## config.mk

```make
export PLATFORM = ihp-sg13g2
export DESIGN_NAME = pack_16_12
export DESIGN_NICKNAME = d
export VERILOG_FILES = /design/src/rtl/pack_16_12.sv
export SDC_FILE = /design/constraint.sdc
export NUM_CORES = 1
export LEC_CHECK = 0
export ABC_AREA = 1
export ABC_CLOCK_PERIOD_IN_PS = 1000
export BUFFER_PORTS_ARGS = -buffer_cell sg13g2_buf_2
export CAP_MARGIN = 20
export CELL_PAD_IN_SITES_DETAIL_PLACEMENT = 1
export CELL_PAD_IN_SITES_GLOBAL_PLACEMENT = 1
export CORE_ASPECT_RATIO = 0.75
export CORE_MARGIN = 20
export CORE_UTILIZATION = 35
export DETAILED_ROUTE_END_ITERATION = 8
export MAX_ROUTING_LAYER = Metal4
export PLACE_DENSITY_LB_ADDON = 0.1
export SYNTH_ARGS = -nofsm -noshare
export SYNTH_HDL_FRONTEND = slang
export SYNTH_SLANG_ARGS = --single-unit
```

## constraint.sdc

```tcl
create_clock -name clk -period 1 [get_ports clk]
set_clock_uncertainty 0.05 [all_clocks]
set_input_delay 0 -clock clk [delete_from_list [all_inputs] [get_ports clk]]
set_output_delay 0 -clock clk [all_outputs]
set_load 0.05 [all_outputs]
```

## src/rtl/pack_16_12.sv

```systemverilog
// rtl/pack_16_12.sv - narrows signed 16b words to 12b and packs four of them into three 16b words
`timescale 1ns/1ps
module pack_16_12 #(
    parameter bit SATURATE = 1'b1,
    parameter int CNT_W    = 8
) (
    input  logic             clk,
    input  logic             rst,
    input  logic [15:0]      in_data,
    input  logic             in_valid,
    input  logic             in_last,
    output logic             in_ready,
    output logic [15:0]      out_data,
    output logic             out_valid,
    output logic             out_last,
    input  logic             out_ready,
    output logic [CNT_W-1:0] ovf_count,
    output logic             busy
);

    typedef enum logic {RUN = 1'b0, FLUSH = 1'b1} state_t;

    state_t             state_q;
    logic [1:0]         phase_q;
    logic [11:0]        res_q;
    logic [15:0]        pend_q;
    logic [15:0]        out_data_q;
    logic               out_valid_q;
    logic               out_last_q;
    logic [CNT_W-1:0]   ovf_q;

    logic               in_range;
    logic               accept;
    logic               out_free;
    logic [11:0]        elem_d;

    assign in_range = (&in_data[15:11]) | ~(|in_data[15:11]);
    assign out_free = !out_valid_q || out_ready;
    assign in_ready = (state_q == RUN) && out_free;
    assign accept   = in_valid && in_ready;

    always_comb begin
        elem_d = in_data[11:0];
        if (!in_range && SATURATE)
            elem_d = in_data[15] ? 12'h800 : 12'h7FF;
    end

    // The residue always holds the last accepted element; each phase uses only its unsent low bits.
    always_ff @(posedge clk) begin
        if (rst) begin
            state_q     <= RUN;
            phase_q     <= 2'd0;
            res_q       <= 12'h000;
            pend_q      <= 16'h0000;
            out_data_q  <= 16'h0000;
            out_valid_q <= 1'b0;
            out_last_q  <= 1'b0;
            ovf_q       <= '0;
        end else begin
            if (accept && !in_range && (ovf_q != {CNT_W{1'b1}}))
                ovf_q <= ovf_q + {{(CNT_W-1){1'b0}}, 1'b1};

            if (out_valid_q && out_ready) begin
                out_valid_q <= 1'b0;
                out_last_q  <= 1'b0;
            end

            case (state_q)
                RUN: begin
                    if (accept) begin
                        res_q <= elem_d;
                        case (phase_q)
                            2'd0: begin
                                if (in_last) begin
                                    out_data_q  <= {elem_d, 4'h0};
                                    out_valid_q <= 1'b1;
                                    out_last_q  <= 1'b1;
                                    phase_q     <= 2'd0;
                                end else begin
                                    phase_q <= 2'd1;
                                end
                            end
                            2'd1: begin
                                out_data_q  <= {res_q, elem_d[11:8]};
                                out_valid_q <= 1'b1;
                                out_last_q  <= 1'b0;
                                if (in_last) begin
                                    pend_q  <= {elem_d[7:0], 8'h00};
                                    state_q <= FLUSH;
                                    phase_q <= 2'd0;
                                end else begin
                                    phase_q <= 2'd2;
                                end
                            end
                            2'd2: begin
                                out_data_q  <= {res_q[7:0], elem_d[11:4]};
                                out_valid_q <= 1'b1;
                                out_last_q  <= 1'b0;
                                if (in_last) begin
                                    pend_q  <= {elem_d[3:0], 12'h000};
                                    state_q <= FLUSH;
                                    phase_q <= 2'd0;
                                end else begin
                                    phase_q <= 2'd3;
                                end
                            end
                            default: begin
                                out_data_q  <= {res_q[3:0], elem_d};
                                out_valid_q <= 1'b1;
                                out_last_q  <= in_last;
                                phase_q     <= 2'd0;
                            end
                        endcase
                    end
                end
                default: begin
                    // FLUSH: the residue word follows once the word ahead of it is taken.
                    if (out_free) begin
                        out_data_q  <= pend_q;
                        out_valid_q <= 1'b1;
                        out_last_q  <= 1'b1;
                        state_q     <= RUN;
                        phase_q     <= 2'd0;
                    end
                end
            endcase
        end
    end

    assign out_data  = out_data_q;
    assign out_valid = out_valid_q;
    assign out_last  = out_last_q;
    assign ovf_count = ovf_q;
    assign busy      = (phase_q != 2'd0) || (state_q == FLUSH) || out_valid_q;

endmodule

```

== After elaboration in Yosys (flattened, before gate mapping) ==
Index checks and enable logic that the tools add are counted.

* Bits of input ports: 21
* Logic and storage cells: 74
* Bits in registers: 57
* Output and inout port bits: 28

* Reductions and logical operators: 21
* Eq/ne operators: 7
* $add $sub $neg: 1
* Bitwise logic cells: 3
* Multiplexer cells: 34

{| class="wikitable"
|+ Operators with widths
! kind !! number
|-
| 16-bit two-way mux || 6
|-
| 16-bit one-hot mux with 3 select lines || 1
|-
| 16-bit one-hot mux with 2 select lines || 1
|-
| 12-bit two-way mux || 2
|-
| 1-bit two-way mux || 17
|-
| 2-bit two-way mux || 5
|-
| 5-bit AND reduction || 2
|-
| 8-bit by 1-bit adder with 8-bit output, second input constant || 1
|-
| 8-bit != test, second input constant || 1
|-
| 2-bit one-hot mux with 3 select lines || 1
|-
| 2-bit nonzero test || 3
|-
| 1-bit logical AND || 5
|-
| 5-bit OR reduction || 1
|-
| 2-bit != test, second input constant || 2
|-
| 2-bit AND reduction || 2
|-
| 1-bit logical OR || 3
|-
| 3-bit != test, second input constant || 1
|-
| 3-bit AND reduction || 1
|-
| 2-bit by 1-bit == test with 1-bit output, second input constant || 1
|-
| 2-bit == test, second input constant || 1
|-
| 1-bit logical NOT || 2
|-
| 2-bit logical NOT || 1
|-
| 2-bit by 1-bit != test with 1-bit output, second input constant || 1
|-
| 1-bit NOT || 2
|-
| other kinds (3) || 3
|}

== Depth between registers and ports, before layout ==
Gate-level depths: netlist (run 1).

* Word-level depth: 8
* Mapped depth: 10
* Gate-level depth less buffers: 10

== Worst setup path after synthesis (run 1) ==
No wires, ideal clock.

* Path type: flip-flop to flip-flop
* Start: register out_valid_q (netlist: out_valid)
* End: register ovf_q[6] (netlist: ovf_count[6])
* Buffers on the path: 0
* Arrival: 1.179 ns
* Clock period less this slack: 1.348 ns
* Cell stages (with the launch flop): 10
* Required time: 0.830 ns
* Slack: -0.348 ns
* Cells stage by stage: dfrbpq_1 -> inv_2 -> nor2_2 -> nor2_2 -> nand2_2 -> a21oi_2 -> and2_1 -> nand2_1 -> nor2_1 -> nor2_1

* Word-level cells in the longest chain between the ends: 6

{| class="wikitable"
|+ RTL lines
! item !! line !! text
|-
| from (decl) || 28 || <nowiki>logic out_valid_q;</nowiki>
|-
| from (signal assigned) || 56 || <nowiki>out_valid_q <= 1'b0;</nowiki>
|-
| from (signal assigned) || 64 || <nowiki>out_valid_q <= 1'b0;</nowiki>
|-
| from (signal assigned) || 76 || <nowiki>out_valid_q <= 1'b1;</nowiki>
|-
| 1-bit logical NOT || 38 || <nowiki>assign out_free = !out_valid_q || out_ready;</nowiki>
|-
| 1-bit logical OR || 38 ||
|-
| 1-bit logical AND || 39 || <nowiki>assign in_ready = (state_q == RUN) && out_free;</nowiki>
|-
| net in_ready || 12 || <nowiki>output logic in_ready,</nowiki>
|-
| 1-bit logical AND || 40 || <nowiki>assign accept = in_valid && in_ready;</nowiki>
|-
| 1-bit logical AND (2 in series) || 60 || <nowiki>if (accept && !in_range && (ovf_q != {CNT_W{1'b1}}))</nowiki>
|-
| to (signal assigned) || 61 || <nowiki>ovf_q <= ovf_q + {{(CNT_W-1){1'b0}}, 1'b1};</nowiki>
|-
| to (decl) || 30 || <nowiki>logic [CNT_W-1:0] ovf_q;</nowiki>
|}

The timed path passes the listed nets, and every way through them passes these cells.
A chain may end at the register's enable or synchronous reset.

== Worst setup path in the final report (run 1) ==
* Start: register ovf_q[2] (netlist: ovf_count[2])
* End: register ovf_q[3] (netlist: ovf_count[3])

* Word-level cells in the longest chain between the ends: 2
* Elaborated cells between the ends (all ways): 3
* Classes of those cells: add/sub: 1; eq/ne: 1; reduce/logical: 1

{| class="wikitable"
|+ RTL lines
! item
|-
| branches (longest 2 deep; another with 8-bit by 1-bit adder with 8-bit output)
|}

Several ways; the timed one is not identified.

==> flow_metrics.py, run 1 <==
metrics = {
    "die": {
        "die_w_microns": 180,
        "ios": 49,
        "core_area_sq_um": 14300,
        "initial_utilization": 0.362,
        "nWellTaps": 0,
        "die_h_microns": 145,
        "dieArea_sq_um": 26200,
        "rows": 27,
    },
    "placement": {
        "placed_cells": 565,
        "io_buffers": 48,
        "hpwlAfterDp_microns": 11000,
        "gp_congestion": 0.656,
    },
    "clock_network": {
        "cts_max_level": 3,
        "insertion_delay_ps": 180,
        "clockBufferDepth": 2,
        "cts_root_buf": "buf_8",
        "clk_pin_slew_ps": 30,
        "cts_tree": "built",
        "postCtsHoldBufs": 0,
        "cts-buffers-inserted": 9,
        "clock-sinks": 49,
    },
    "global_route": {
        "grt_max_degree": 9,
        "grt_pass1_vias": 3329,
        "grt_pass1_wl_microns": 21800,
        "grt_remaining_overflow": 0,
        "antenna_found_initial": 0,
        "track_usage": 0.101,
    },
    "sta": {
        "max_freq_mhz": 844,
        "slew_violations": 0,
        "finalHoldViolCount": 0,
        "holdWs_ps": 72.5,
        "layout_setup_ws_ps": -185,
        "tightest_slew_ps": 263,
        "grt_setup_unrepaired": "true",
        "relSlewSlack": 0.895,
        "post-route-period-util": 1.18,
        "drv_fanout": 0,
        "period_needed_ps": 1180,
        "setup_viol": 41,
    },
    "yosys": {
        "yosysSeqAreaShare": 0.464,
        "ys.flop_type": "dfrbpq_1",
        "synth_top_area_share": 0.464,
        "synth_top_cell_by_area": "dfrbpq_1",
        "synth.cell_area_sq_um": 5180,
        "synthTopCellsByArea": "dfrbpq_1 (46%), nand2_1 (12%), a21oi_1 (8.8%), o21ai_1 (5.6%), nor2_1 (4.2%)",
        "synth.distinct_cells": 25,
        "synth_area_per_cell_sq_um": 13.7,
        "synthCells": 379,
        "synth-warning-count": 1,
        "synth_common_cells": "nand2_1 (83), a21oi_1 (50), dfrbpq_1 (49)",
        "yosysMostFrequentCell": "nand2_1",
        "synth-seq-cells": 49,
    },
    "routing": {
        "drt-initial-drc-count": 126,
        "via_count": 3172,
        "wl_per_cell_microns": 24.1,
        "drc": 0,
        "vias_per_cell": 5.20,
        "routed_wl_microns": 14700,
        "ant_nets": 0,
        "first_pass_iters": 4,
    },
    "finish": {
        "nets": 626,
        "regArea_sq_um": 2410,
        "nFillCells": 1037,
        "multi_input_area_sq_um": 2540,
        "num_antenna_cells": 0,
        "area_delta_synth_final_pct": 50.8,
        "layout-drive-gt1-share": 0.298,
        "fin_cells": 610,
    },
    "job": {
        "maxCapViolCount": 0,
    },
    "pwr": {
        "p_leak_uw": 0.395,
        "power_per_cell_area_nw_per_um2": 639,
        "vdd_ir_drop_max_mv": 7.64,
    },
    "min_path": {
        "hold_depth": 4,
        "hp-class": "primary input to flip-flop",
        "min_from": "in_valid",
        "holdPathEnd": "out_valid$_SDFF_PP0_",
    },
    "critical_path": {
        "cp-end-kind": "flip-flop",
        "cp_common_cell": "nor2_2",
        "path_class": "flip-flop to flip-flop",
        "critPathArrivalTime_ps": 1200,
        "ff2ff_setup_slack_ps": -180,
        "critPathSlowestCell": "dfrbpq_1",
        "timing.critical_path.max_delay_family": "simple AND/OR/NAND/NOR gates",
        "crit_chain": "nand3_1 -> nor2_2 -> nand2_2 -> nor2_2 -> nand2b_2 -> nand2_2 -> buf_8 -> nor2_2 -> buf_2 -> nor2_2 -> nor2_2",
        "path_max_fanout": 3,
        "reg2regPathDepth": 11,
        "cp_num_cells": 11,
        "reg2reg_from": "ovf_count[2]$_SDFFE_PP0P_",
        "cp_data_required_time_ps": 1010,
        "path_buf_inv": 2,
        "startpoint_type": "flip-flop",
        "reg2reg_to": "ovf_count[3]$_SDFFE_PP0P_",
        "cpPeakStageDelay_ps": 180,
    },
    "outcome": {
        "violations": "negative setup slack",
        "outcome": "finished with violations",
    },
}
-- worst max-delay path by stage --
stage / start / endpoint / slack (ps)
2_1_floorplan: out_valid$_SDFF_PP0_ / ovf_count[6]$_SDFFE_PP0P_ / -280
3_3_place_gp: phase_q[0]$_SDFFE_PP0P_ / out_data[10]$_SDFFE_PP0P_ / -80
3_5_place_dp: in_data[14] / out_data[4]$_SDFFE_PP0P_ / -110
4_1_cts: out_valid$_SDFF_PP0_ / pend_q[14]$_SDFFE_PP0P_ / -70
5_1_grt: ovf_count[1]$_SDFFE_PP0P_ / ovf_count[2]$_SDFFE_PP0P_ / -290
6_report: ovf_count[2]$_SDFFE_PP0P_ / ovf_count[3]$_SDFFE_PP0P_ / -180
-- cell usage in the layout, fill, tap and decap left out --
cell type	netlist	routed
buf_1	10	82
buf_2	2	72
nand2_1	83	65
tiehi	1	49
dfrbpq_1	49	44
inv_1	38	42
a21oi_1	50	39
o21ai_1	32	32
buf_8	3	29
nand2_2	5	23
nor2_1	30	21
nand3_1	17	17
a21oi_2	4	15
nor2_2	5	14
a22oi_1	13	13
nor2b_1	10	9
nand2b_1	7	7
a221oi_1	6	6
dfrbpq_2	0	5
inv_4	0	4
inv_2	6	4
buf_16	0	4
buf_4	0	4
nor2b_2	2	3
nor3_2	0	2
inv_16	0	1
and2_2	0	1
nand2b_2	1	1
nand4_1	1	1
a21o_1	1	1
-- layer usage --
layer / up-vias / global-route usage / wire (microns)
Metal5: - / - / 0
Metal1: 1704 / - / -
Metal3: 50 / 0.122 / 6690
Metal2: 1418 / 0.173 / 7660
Metal4: 0 / 0 / 315
-- kinds of logic after synthesis --
logic type / count (synthesis) / synth area share
and+or+nand+nor: 164 / 0.254
AOI/OAI and AO/OA: 106 / 0.201
buffers and inverters: 59 / 0.0795
DFF: 49 / 0.464
other: 1 / 0.00140
-- state kept, by name (all words and copies together) (netlist names) --
name and cells:
pend_q 8, phase_q 2, out_last 1, out_valid 1, state_q 1, ovf_count 8
out_data 16, res_q 12
-- per-stage QoR --
step	utilization	cell area, sq um	setup TNS (ps)	setup WS, ps	power (uW)
3_5_place_dp	0.477	6820	-3090	-108	3620
6_report	0.546	7810	-3100	-185	4990
3_3_place_gp	0.477	6820	-1710	-78.9	3600
2_1_floorplan	-	5570	-7880	-277	3270
5_1_grt	0.546	7810	-6710	-290	5190
4_1_cts	0.515	7370	-1250	-67.2	4930
-- power breakdown --
part / switching, uW / total [uW] / internal, uW
clock: 538 / 1220 / 684
sequential: 50.2 / 2840 / 2790
combinational: 522 / 931 / 409
-- layout make-up --
class / instances / share of cell area
Tie cell: 49 / 0.0455
Timing Repair Buffer: 182 / 0.251
Clock inverter: 7 / 0.00488
Clock buffer: 9 / 0.0272
Sequential cell: 49 / 0.309
Inverter: 44 / 0.0381
Multi-Input combinational cell: 270 / 0.325
-- timing repair --
action                     4_1_cts  5_1_grt
pin swaps                       20       25
resized for setup               34       53
setup buffers                   16       17
setup endpoints to repair       46       47
-- worst reg2reg max path, stage by stage, from the launching register on --
cell and delay [ps]:
dfrbpq_1 180, nand3_1 160, nor2_2 120, nand2_2 80, nor2_2 80, nand2b_2 70, nand2_2 50, buf_8 80
nor2_2 30, buf_2 80, nor2_2 50, nor2_2 40
No activity file was read; power rests on OpenSTA's default activity.
==> run 2: changes to the inputs <==
Settings changed: BUFFER_PORTS_ARGS -buffer_cell sg13g2_buf_2 to -buffer_cell sg13g2_buf_4, CTS_CLUSTER_DIAMETER set to 30, SKIP_LAST_GASP set to 1.
==> run 2 against run 1 <==
The run still ends with negative setup slack unresolved. Largest power group unchanged. First-iteration DRC count is 20% higher. Via count rose by 0.25%. Global-route usage up 0.098 points. Sequential power about the same. Worst setup slack better by 27 ps. Combinational power up 9.6%. Critical path depth is the same. Non-clock buffer count grew 3. Cell count rose by 0.49%. Hold slack lost 32 ps. Die area is the same. Cell area grew 4.6%.
==> flow_metrics.py, run 2 (synthesis gave the netlist of run 1 again) <==
metrics = {
    "pwr": {
        "p_leak_uw": 0.376,
        "p_int_uw": 3940,
        "swShare": 0.224,
        "p_comb_frac": 0.200,
        "switching_power_uw": 1140,
        "p_clk_frac": 0.241,
        "vdd_ir_drop_max_mv": 8.12,
        "power_per_cell_area_nw_per_um2": 623,
        "seqPwrFrac": 0.559,
    },
    "finish": {
        "fin_cells": 613,
        "nets": 629,
        "nFillCells": 1034,
        "largest_reg_flops": 16,
        "final_common_cell": "buf_1",
        "layout-drive-gt1-share": 0.338,
        "num_antenna_cells": 0,
        "fin_area_sq_um": 8170,
        "final_cell_mix": "buf_1 (86), buf_4 (50), tiehi (49), nand2_1 (45), dfrbpq_1 (44)",
        "area_delta_synth_final_pct": 57.7,
    },
    "die": {
        "rows": 27,
        "ios": 49,
        "die_w_microns": 180,
        "initial_utilization": 0.362,
        "core_area_sq_um": 14300,
        "die_h_microns": 145,
        "dieArea_sq_um": 26200,
        "nWellTaps": 0,
    },
    "critical_path": {
        "crit_chain": "buf_8 -> inv_8 -> nand2_2 -> nand2_2 -> nand2_2 -> nor2_2 -> nand2_2 -> inv_4 -> buf_1 -> a22oi_1 -> nor2_1",
        "timing.critical_path.max_delay_family": "simple AND/OR/NAND/NOR gates",
        "startpoint_type": "flip-flop",
        "critPathSlowestCell": "dfrbpq_2",
        "cp_data_required_time_ps": 1010,
        "path_class": "flip-flop to flip-flop",
        "cp_common_cell": "nand2_2",
        "cpPeakStageDelay_ps": 230,
        "critPathArrivalTime_ps": 1160,
        "path_buf_inv": 4,
        "ff2ff_setup_slack_ps": -160,
        "path_max_fanout": 8,
        "cp-end-kind": "flip-flop",
    },
    "routing": {
        "vias_per_cell": 5.19,
        "drc": 0,
        "wl_per_cell_microns": 24.1,
        "drt-initial-drc-count": 151,
        "ant_nets": 0,
        "routed_wl_microns": 14700,
        "via_count": 3180,
        "first_pass_iters": 4,
    },
    "sta": {
        "layout_setup_ws_ps": -158,
        "finalHoldViolCount": 0,
        "tightest_slew_ps": 256,
        "grt_setup_unrepaired": "true",
        "holdWs_ps": 40.9,
        "finalSetupTns_ps": -3010,
        "setup_viol": 35,
        "drv_fanout": 0,
        "post-route-period-util": 1.16,
        "max_freq_mhz": 864,
        "relSlewSlack": 0.898,
        "period_needed_ps": 1160,
        "slew_violations": 0,
    },
    "outcome": {
        "violations": "negative setup slack",
        "outcome": "finished with violations",
    },
    "clock_network": {
        "cts_tree": "built",
        "clockBufferDepth": 2,
        "insertion_delay_ps": 180,
        "cts-buffers-inserted": 9,
        "cts_max_level": 3,
        "clock-sinks": 49,
        "cts_root_buf": "buf_8",
        "clk_pin_slew_ps": 30,
    },
    "placement": {
        "gp_congestion": 0.649,
        "placed_area_sq_um": 7000,
        "placed_cells": 560,
        "io_buffers": 48,
        "hpwlAfterDp_microns": 11100,
    },
    "global_route": {
        "antenna_found_initial": 0,
        "grt_pass1_vias": 3413,
        "grt_pass1_wl_microns": 22000,
        "track_usage": 0.102,
        "grt_remaining_overflow": 0,
        "grt_max_degree": 9,
    },
    "min_path": {
        "hp-class": "primary input to flip-flop",
    },
    "job": {
        "maxCapViolCount": 0,
    },
}
-- run 2: cell types whose count changed in the layout (fill, tap and decap cells not counted), moves of 4 or more --
cell,before,now
buf_8,29,35
buf_1,82,86
buf_4,4,50
a21oi_2,15,21
buf_2,72,21
nand2_2,23,43
a21oi_1,39,33
nand2_1,65,45
-- run 2: cell type report --
cell class                 count  area (sq um)  share of cell area
clock buffer                   9           212              0.0260
clock inverter                 7          38.1             0.00467
inverter                      44           292              0.0358
multi-input combinational    270          2640               0.324
sequential                    49          2410               0.295
tie                           49           356              0.0435
timing repair buffer         185          2220               0.271
-- run 2: repair_timing --
item / 4_1_cts / 5_1_grt
hold buffers: 1 / 0
endpoints found under the setup margin: 43 / 48
setup buffers: 28 / 16
pin swaps: 36 / 50
hold endpoints to repair: 4 / 0
gates cloned: 0 / 0
resized for setup: 66 / 55
-- run 2: path summary, 6_finish.rpt --
check,startpoint,endpoint,cells past startpoint
max,phase_q[0]$_SDFFE_PP0P_,pend_q[11]$_SDFFE_PP0P_,11
min reg2reg,out_data[8]$_SDFFE_PP0P_,out_data[8]$_SDFFE_PP0P_,2
min,in_data[15],res_q[11]$_SDFFE_PP0P_,4
max reg2reg,phase_q[0]$_SDFFE_PP0P_,pend_q[11]$_SDFFE_PP0P_,11
-- run 2: power groups by stage --
stage | registers, uW | clock network [uW] | logic (uW)
after floorplan | 2930 | 0 | 340
after global placement | 2860 | 0 | 775
after detailed placement | 2860 | 0 | 792
after CTS | 2840 | 1250 | 915
after global routing | 2850 | 1320 | 1100
final | 2840 | 1230 | 1020
-- run 2: layer usage --
metal   vias to the layer above  GRT usage  wire length (microns)
Metal4                        0          0                    237
Metal2                     1442      0.172                   7690
Metal5                        -          -                      0
Metal3                       34      0.125                   6830
Metal1                     1704          -                      -
-- run 2: per-stage QoR --
step,utilization,total power [uW],setup slack [ps]
2_1_floorplan,-,3270,-277
3_3_place_gp,0.489,3630,-100
3_5_place_dp,0.489,3650,-175
4_1_cts,0.545,5010,-109
5_1_grt,0.571,5270,-204
6_report,0.571,5090,-158
-- run 2: tightest hold or removal path, cell delays in order --
cell and delay, ps:
buf_4 70, inv_1 50, buf_1 70, a21oi_1 50
==> run 3: changes to the inputs <==
Settings changed: ABC_CLOCK_PERIOD_IN_PS 1000 to 1400.
Clock period 1 ns to 1.4 ns, I/O delays scaled along.
==> run 3 against run 2 <==
The run now ends clean. Critical path depth is 1 lower. Count of clock-buffer cells in the layout is the same. Global-route usage shrank 0.95 points. Sequential power down 29%. Power fell by 34%. Critical path type is now primary input to flip-flop. Largest cell class is now sequential cells.
==> flow_metrics.py, run 3 (synthesis gave the netlist of run 1 again) <==
metrics = {
    "outcome": {
        "outcome": "complete, no violations",
    },
    "global_route": {
        "antenna_found_initial": 0,
        "grt_pass1_wl_microns": 20000,
        "grt_max_degree": 9,
        "track_usage": 0.0922,
        "grt_pass1_vias": 3110,
        "grt_remaining_overflow": 0,
    },
    "sta": {
        "setup_viol": 0,
        "relSlewSlack": 0.864,
        "max_freq_mhz": 758,
        "drv_fanout": 0,
        "period_needed_ps": 1320,
        "holdWs_ps": 25.3,
        "post-route-period-util": 0.943,
        "finalSetupTns_ps": 0,
        "grt_setup_unrepaired": "true",
        "finalHoldViolCount": 0,
        "tightest_slew_ps": 341,
        "slew_violations": 0,
        "layout_setup_ws_ps": 80.4,
    },
    "die": {
        "core_area_sq_um": 14300,
        "dieArea_sq_um": 26200,
        "rows": 27,
        "ios": 49,
        "die_h_microns": 145,
        "initial_utilization": 0.362,
        "die_w_microns": 180,
        "nWellTaps": 0,
    },
    "pwr": {
        "vdd_ir_drop_max_mv": 9.92,
        "p_leak_uw": 0.461,
        "power_per_cell_area_nw_per_um2": 507,
    },
    "finish": {
        "nets": 535,
        "layout-drive-gt1-share": 0.166,
        "num_antenna_cells": 0,
        "fin_cells": 519,
        "largest_reg_flops": 16,
        "area_delta_synth_final_pct": 28.6,
        "final_common_cell": "nand2_1",
        "nFillCells": 1057,
        "final_cell_mix": "nand2_1 (83), a21oi_1 (49), dfrbpq_1 (49), tiehi (49), buf_4 (48)",
    },
    "clock_network": {
        "cts_tree": "built",
        "insertion_delay_ps": 180,
        "clockBufferDepth": 2,
        "cts_max_level": 3,
        "cts_root_buf": "buf_8",
        "clk_pin_slew_ps": 30,
        "cts-buffers-inserted": 9,
        "clock-sinks": 49,
    },
    "placement": {
        "hpwlAfterDp_microns": 10100,
        "io_buffers": 48,
        "dpl_worst_slack_ps": 167,
        "gp_congestion": 0.646,
        "placed_cells": 495,
    },
    "routing": {
        "first_pass_iters": 4,
        "dr_wl_metal4_microns": 102,
        "wl_per_cell_microns": 24.1,
        "drc": 0,
        "vias_per_cell": 5.42,
        "wl_metal3_microns": 6380,
        "ant_nets": 0,
        "routed_wl_microns": 12500,
        "drt-initial-drc-count": 92,
        "wl_metal2_microns": 6010,
        "via_count": 2811,
    },
    "min_path": {
        "holdPathEnd": "phase_q[1]$_SDFFE_PP0P_",
        "min_from": "in_last",
        "hold_depth": 4,
        "hp-class": "primary input to flip-flop",
    },
    "critical_path": {
        "reg2reg_to": "out_data[5]$_SDFFE_PP0P_",
        "critPathArrivalTime_ps": 1320,
        "reg2reg_from": "phase_q[1]$_SDFFE_PP0P_",
        "reg2regPathDepth": 8,
        "cp-end-kind": "flip-flop",
        "startpoint_type": "primary input",
        "ff2ff_setup_slack_ps": 150,
        "cp_data_required_time_ps": 1400,
        "path_class": "primary input to flip-flop",
        "path_max_fanout": 8,
    },
    "job": {
        "maxCapViolCount": 0,
    },
}
## run 3: changes by cell type in the layout (fill, tap and decap cells not counted), sizes merged
| cell | delta |
|---|---|
| dlygate4sd3 | +1 |
| buf | -95 |
## run 3: layer usage
metal | vias up | track usage | share of wire
Metal2 | 1269 | 0.146 | 0.48
Metal1 | 1517 | - | -
Metal4 | 0 | 0 | 0.0082
Metal5 | - | - | 0
Metal3 | 25 | 0.121 | 0.51
## run 3: layout make-up
class | instances | area (sq um) | area share
tie | 49 | 356 | 0.0534
multi-input combinational | 270 | 2360 | 0.355
sequential | 49 | 2400 | 0.361
clock inverter | 7 | 38.1 | 0.00572
clock buffer | 9 | 212 | 0.0319
inverter | 44 | 250 | 0.0376
timing repair buffer | 91 | 1040 | 0.156
## run 3: what timing repair did
item / 4_1_cts / 5_1_grt
setup buffers: 0 / 6
hold buffers: 2 / 0
setup endpoints to repair: 0 / 3
resized for setup: 0 / 2
endpoints found under the hold margin: 7 / 0
## run 3: how the worst max path moves through the flow
stage / from / endpoint / slack, ps
after floorplan: out_valid$_SDFF_PP0_ / ovf_count[6]$_SDFFE_PP0P_ / 50
after global placement: ovf_count[0]$_SDFFE_PP0P_ / ovf_count[3]$_SDFFE_PP0P_ / 200
after detailed placement: ovf_count[0]$_SDFFE_PP0P_ / ovf_count[3]$_SDFFE_PP0P_ / 170
after CTS: in_data[15] / out_data[5]$_SDFFE_PP0P_ / 20
after global routing: in_data[15] / out_data[9]$_SDFFE_PP0P_ / -10
final: in_data[15] / out_data[9]$_SDFFE_PP0P_ / 80
## run 3: stage by stage
stage,utilization,area (sq um),power (uW)
final,0.465,6660,3380
after global placement,0.442,6320,2510
after detailed placement,0.442,6320,2520
after CTS,0.462,6600,3400
after global routing,0.465,6660,3510
after floorplan,-,5530,2330
## run 3: report_power, final
group | internal [uW] | switching, uW | total (uW)
clock | 489 | 379 | 868
combinational | 174 | 311 | 485
sequential | 1990 | 37.3 | 2020
## run 3: critical path, stage by stage
cell           delay, ps
dlygate4sd3_1        360
buf_4                100
inv_1                 60
nand2_2              140
buf_2                170
a21oi_1              180
nand2_1               80
nand3_1               80
nand2b_1              70
a21oi_1               60
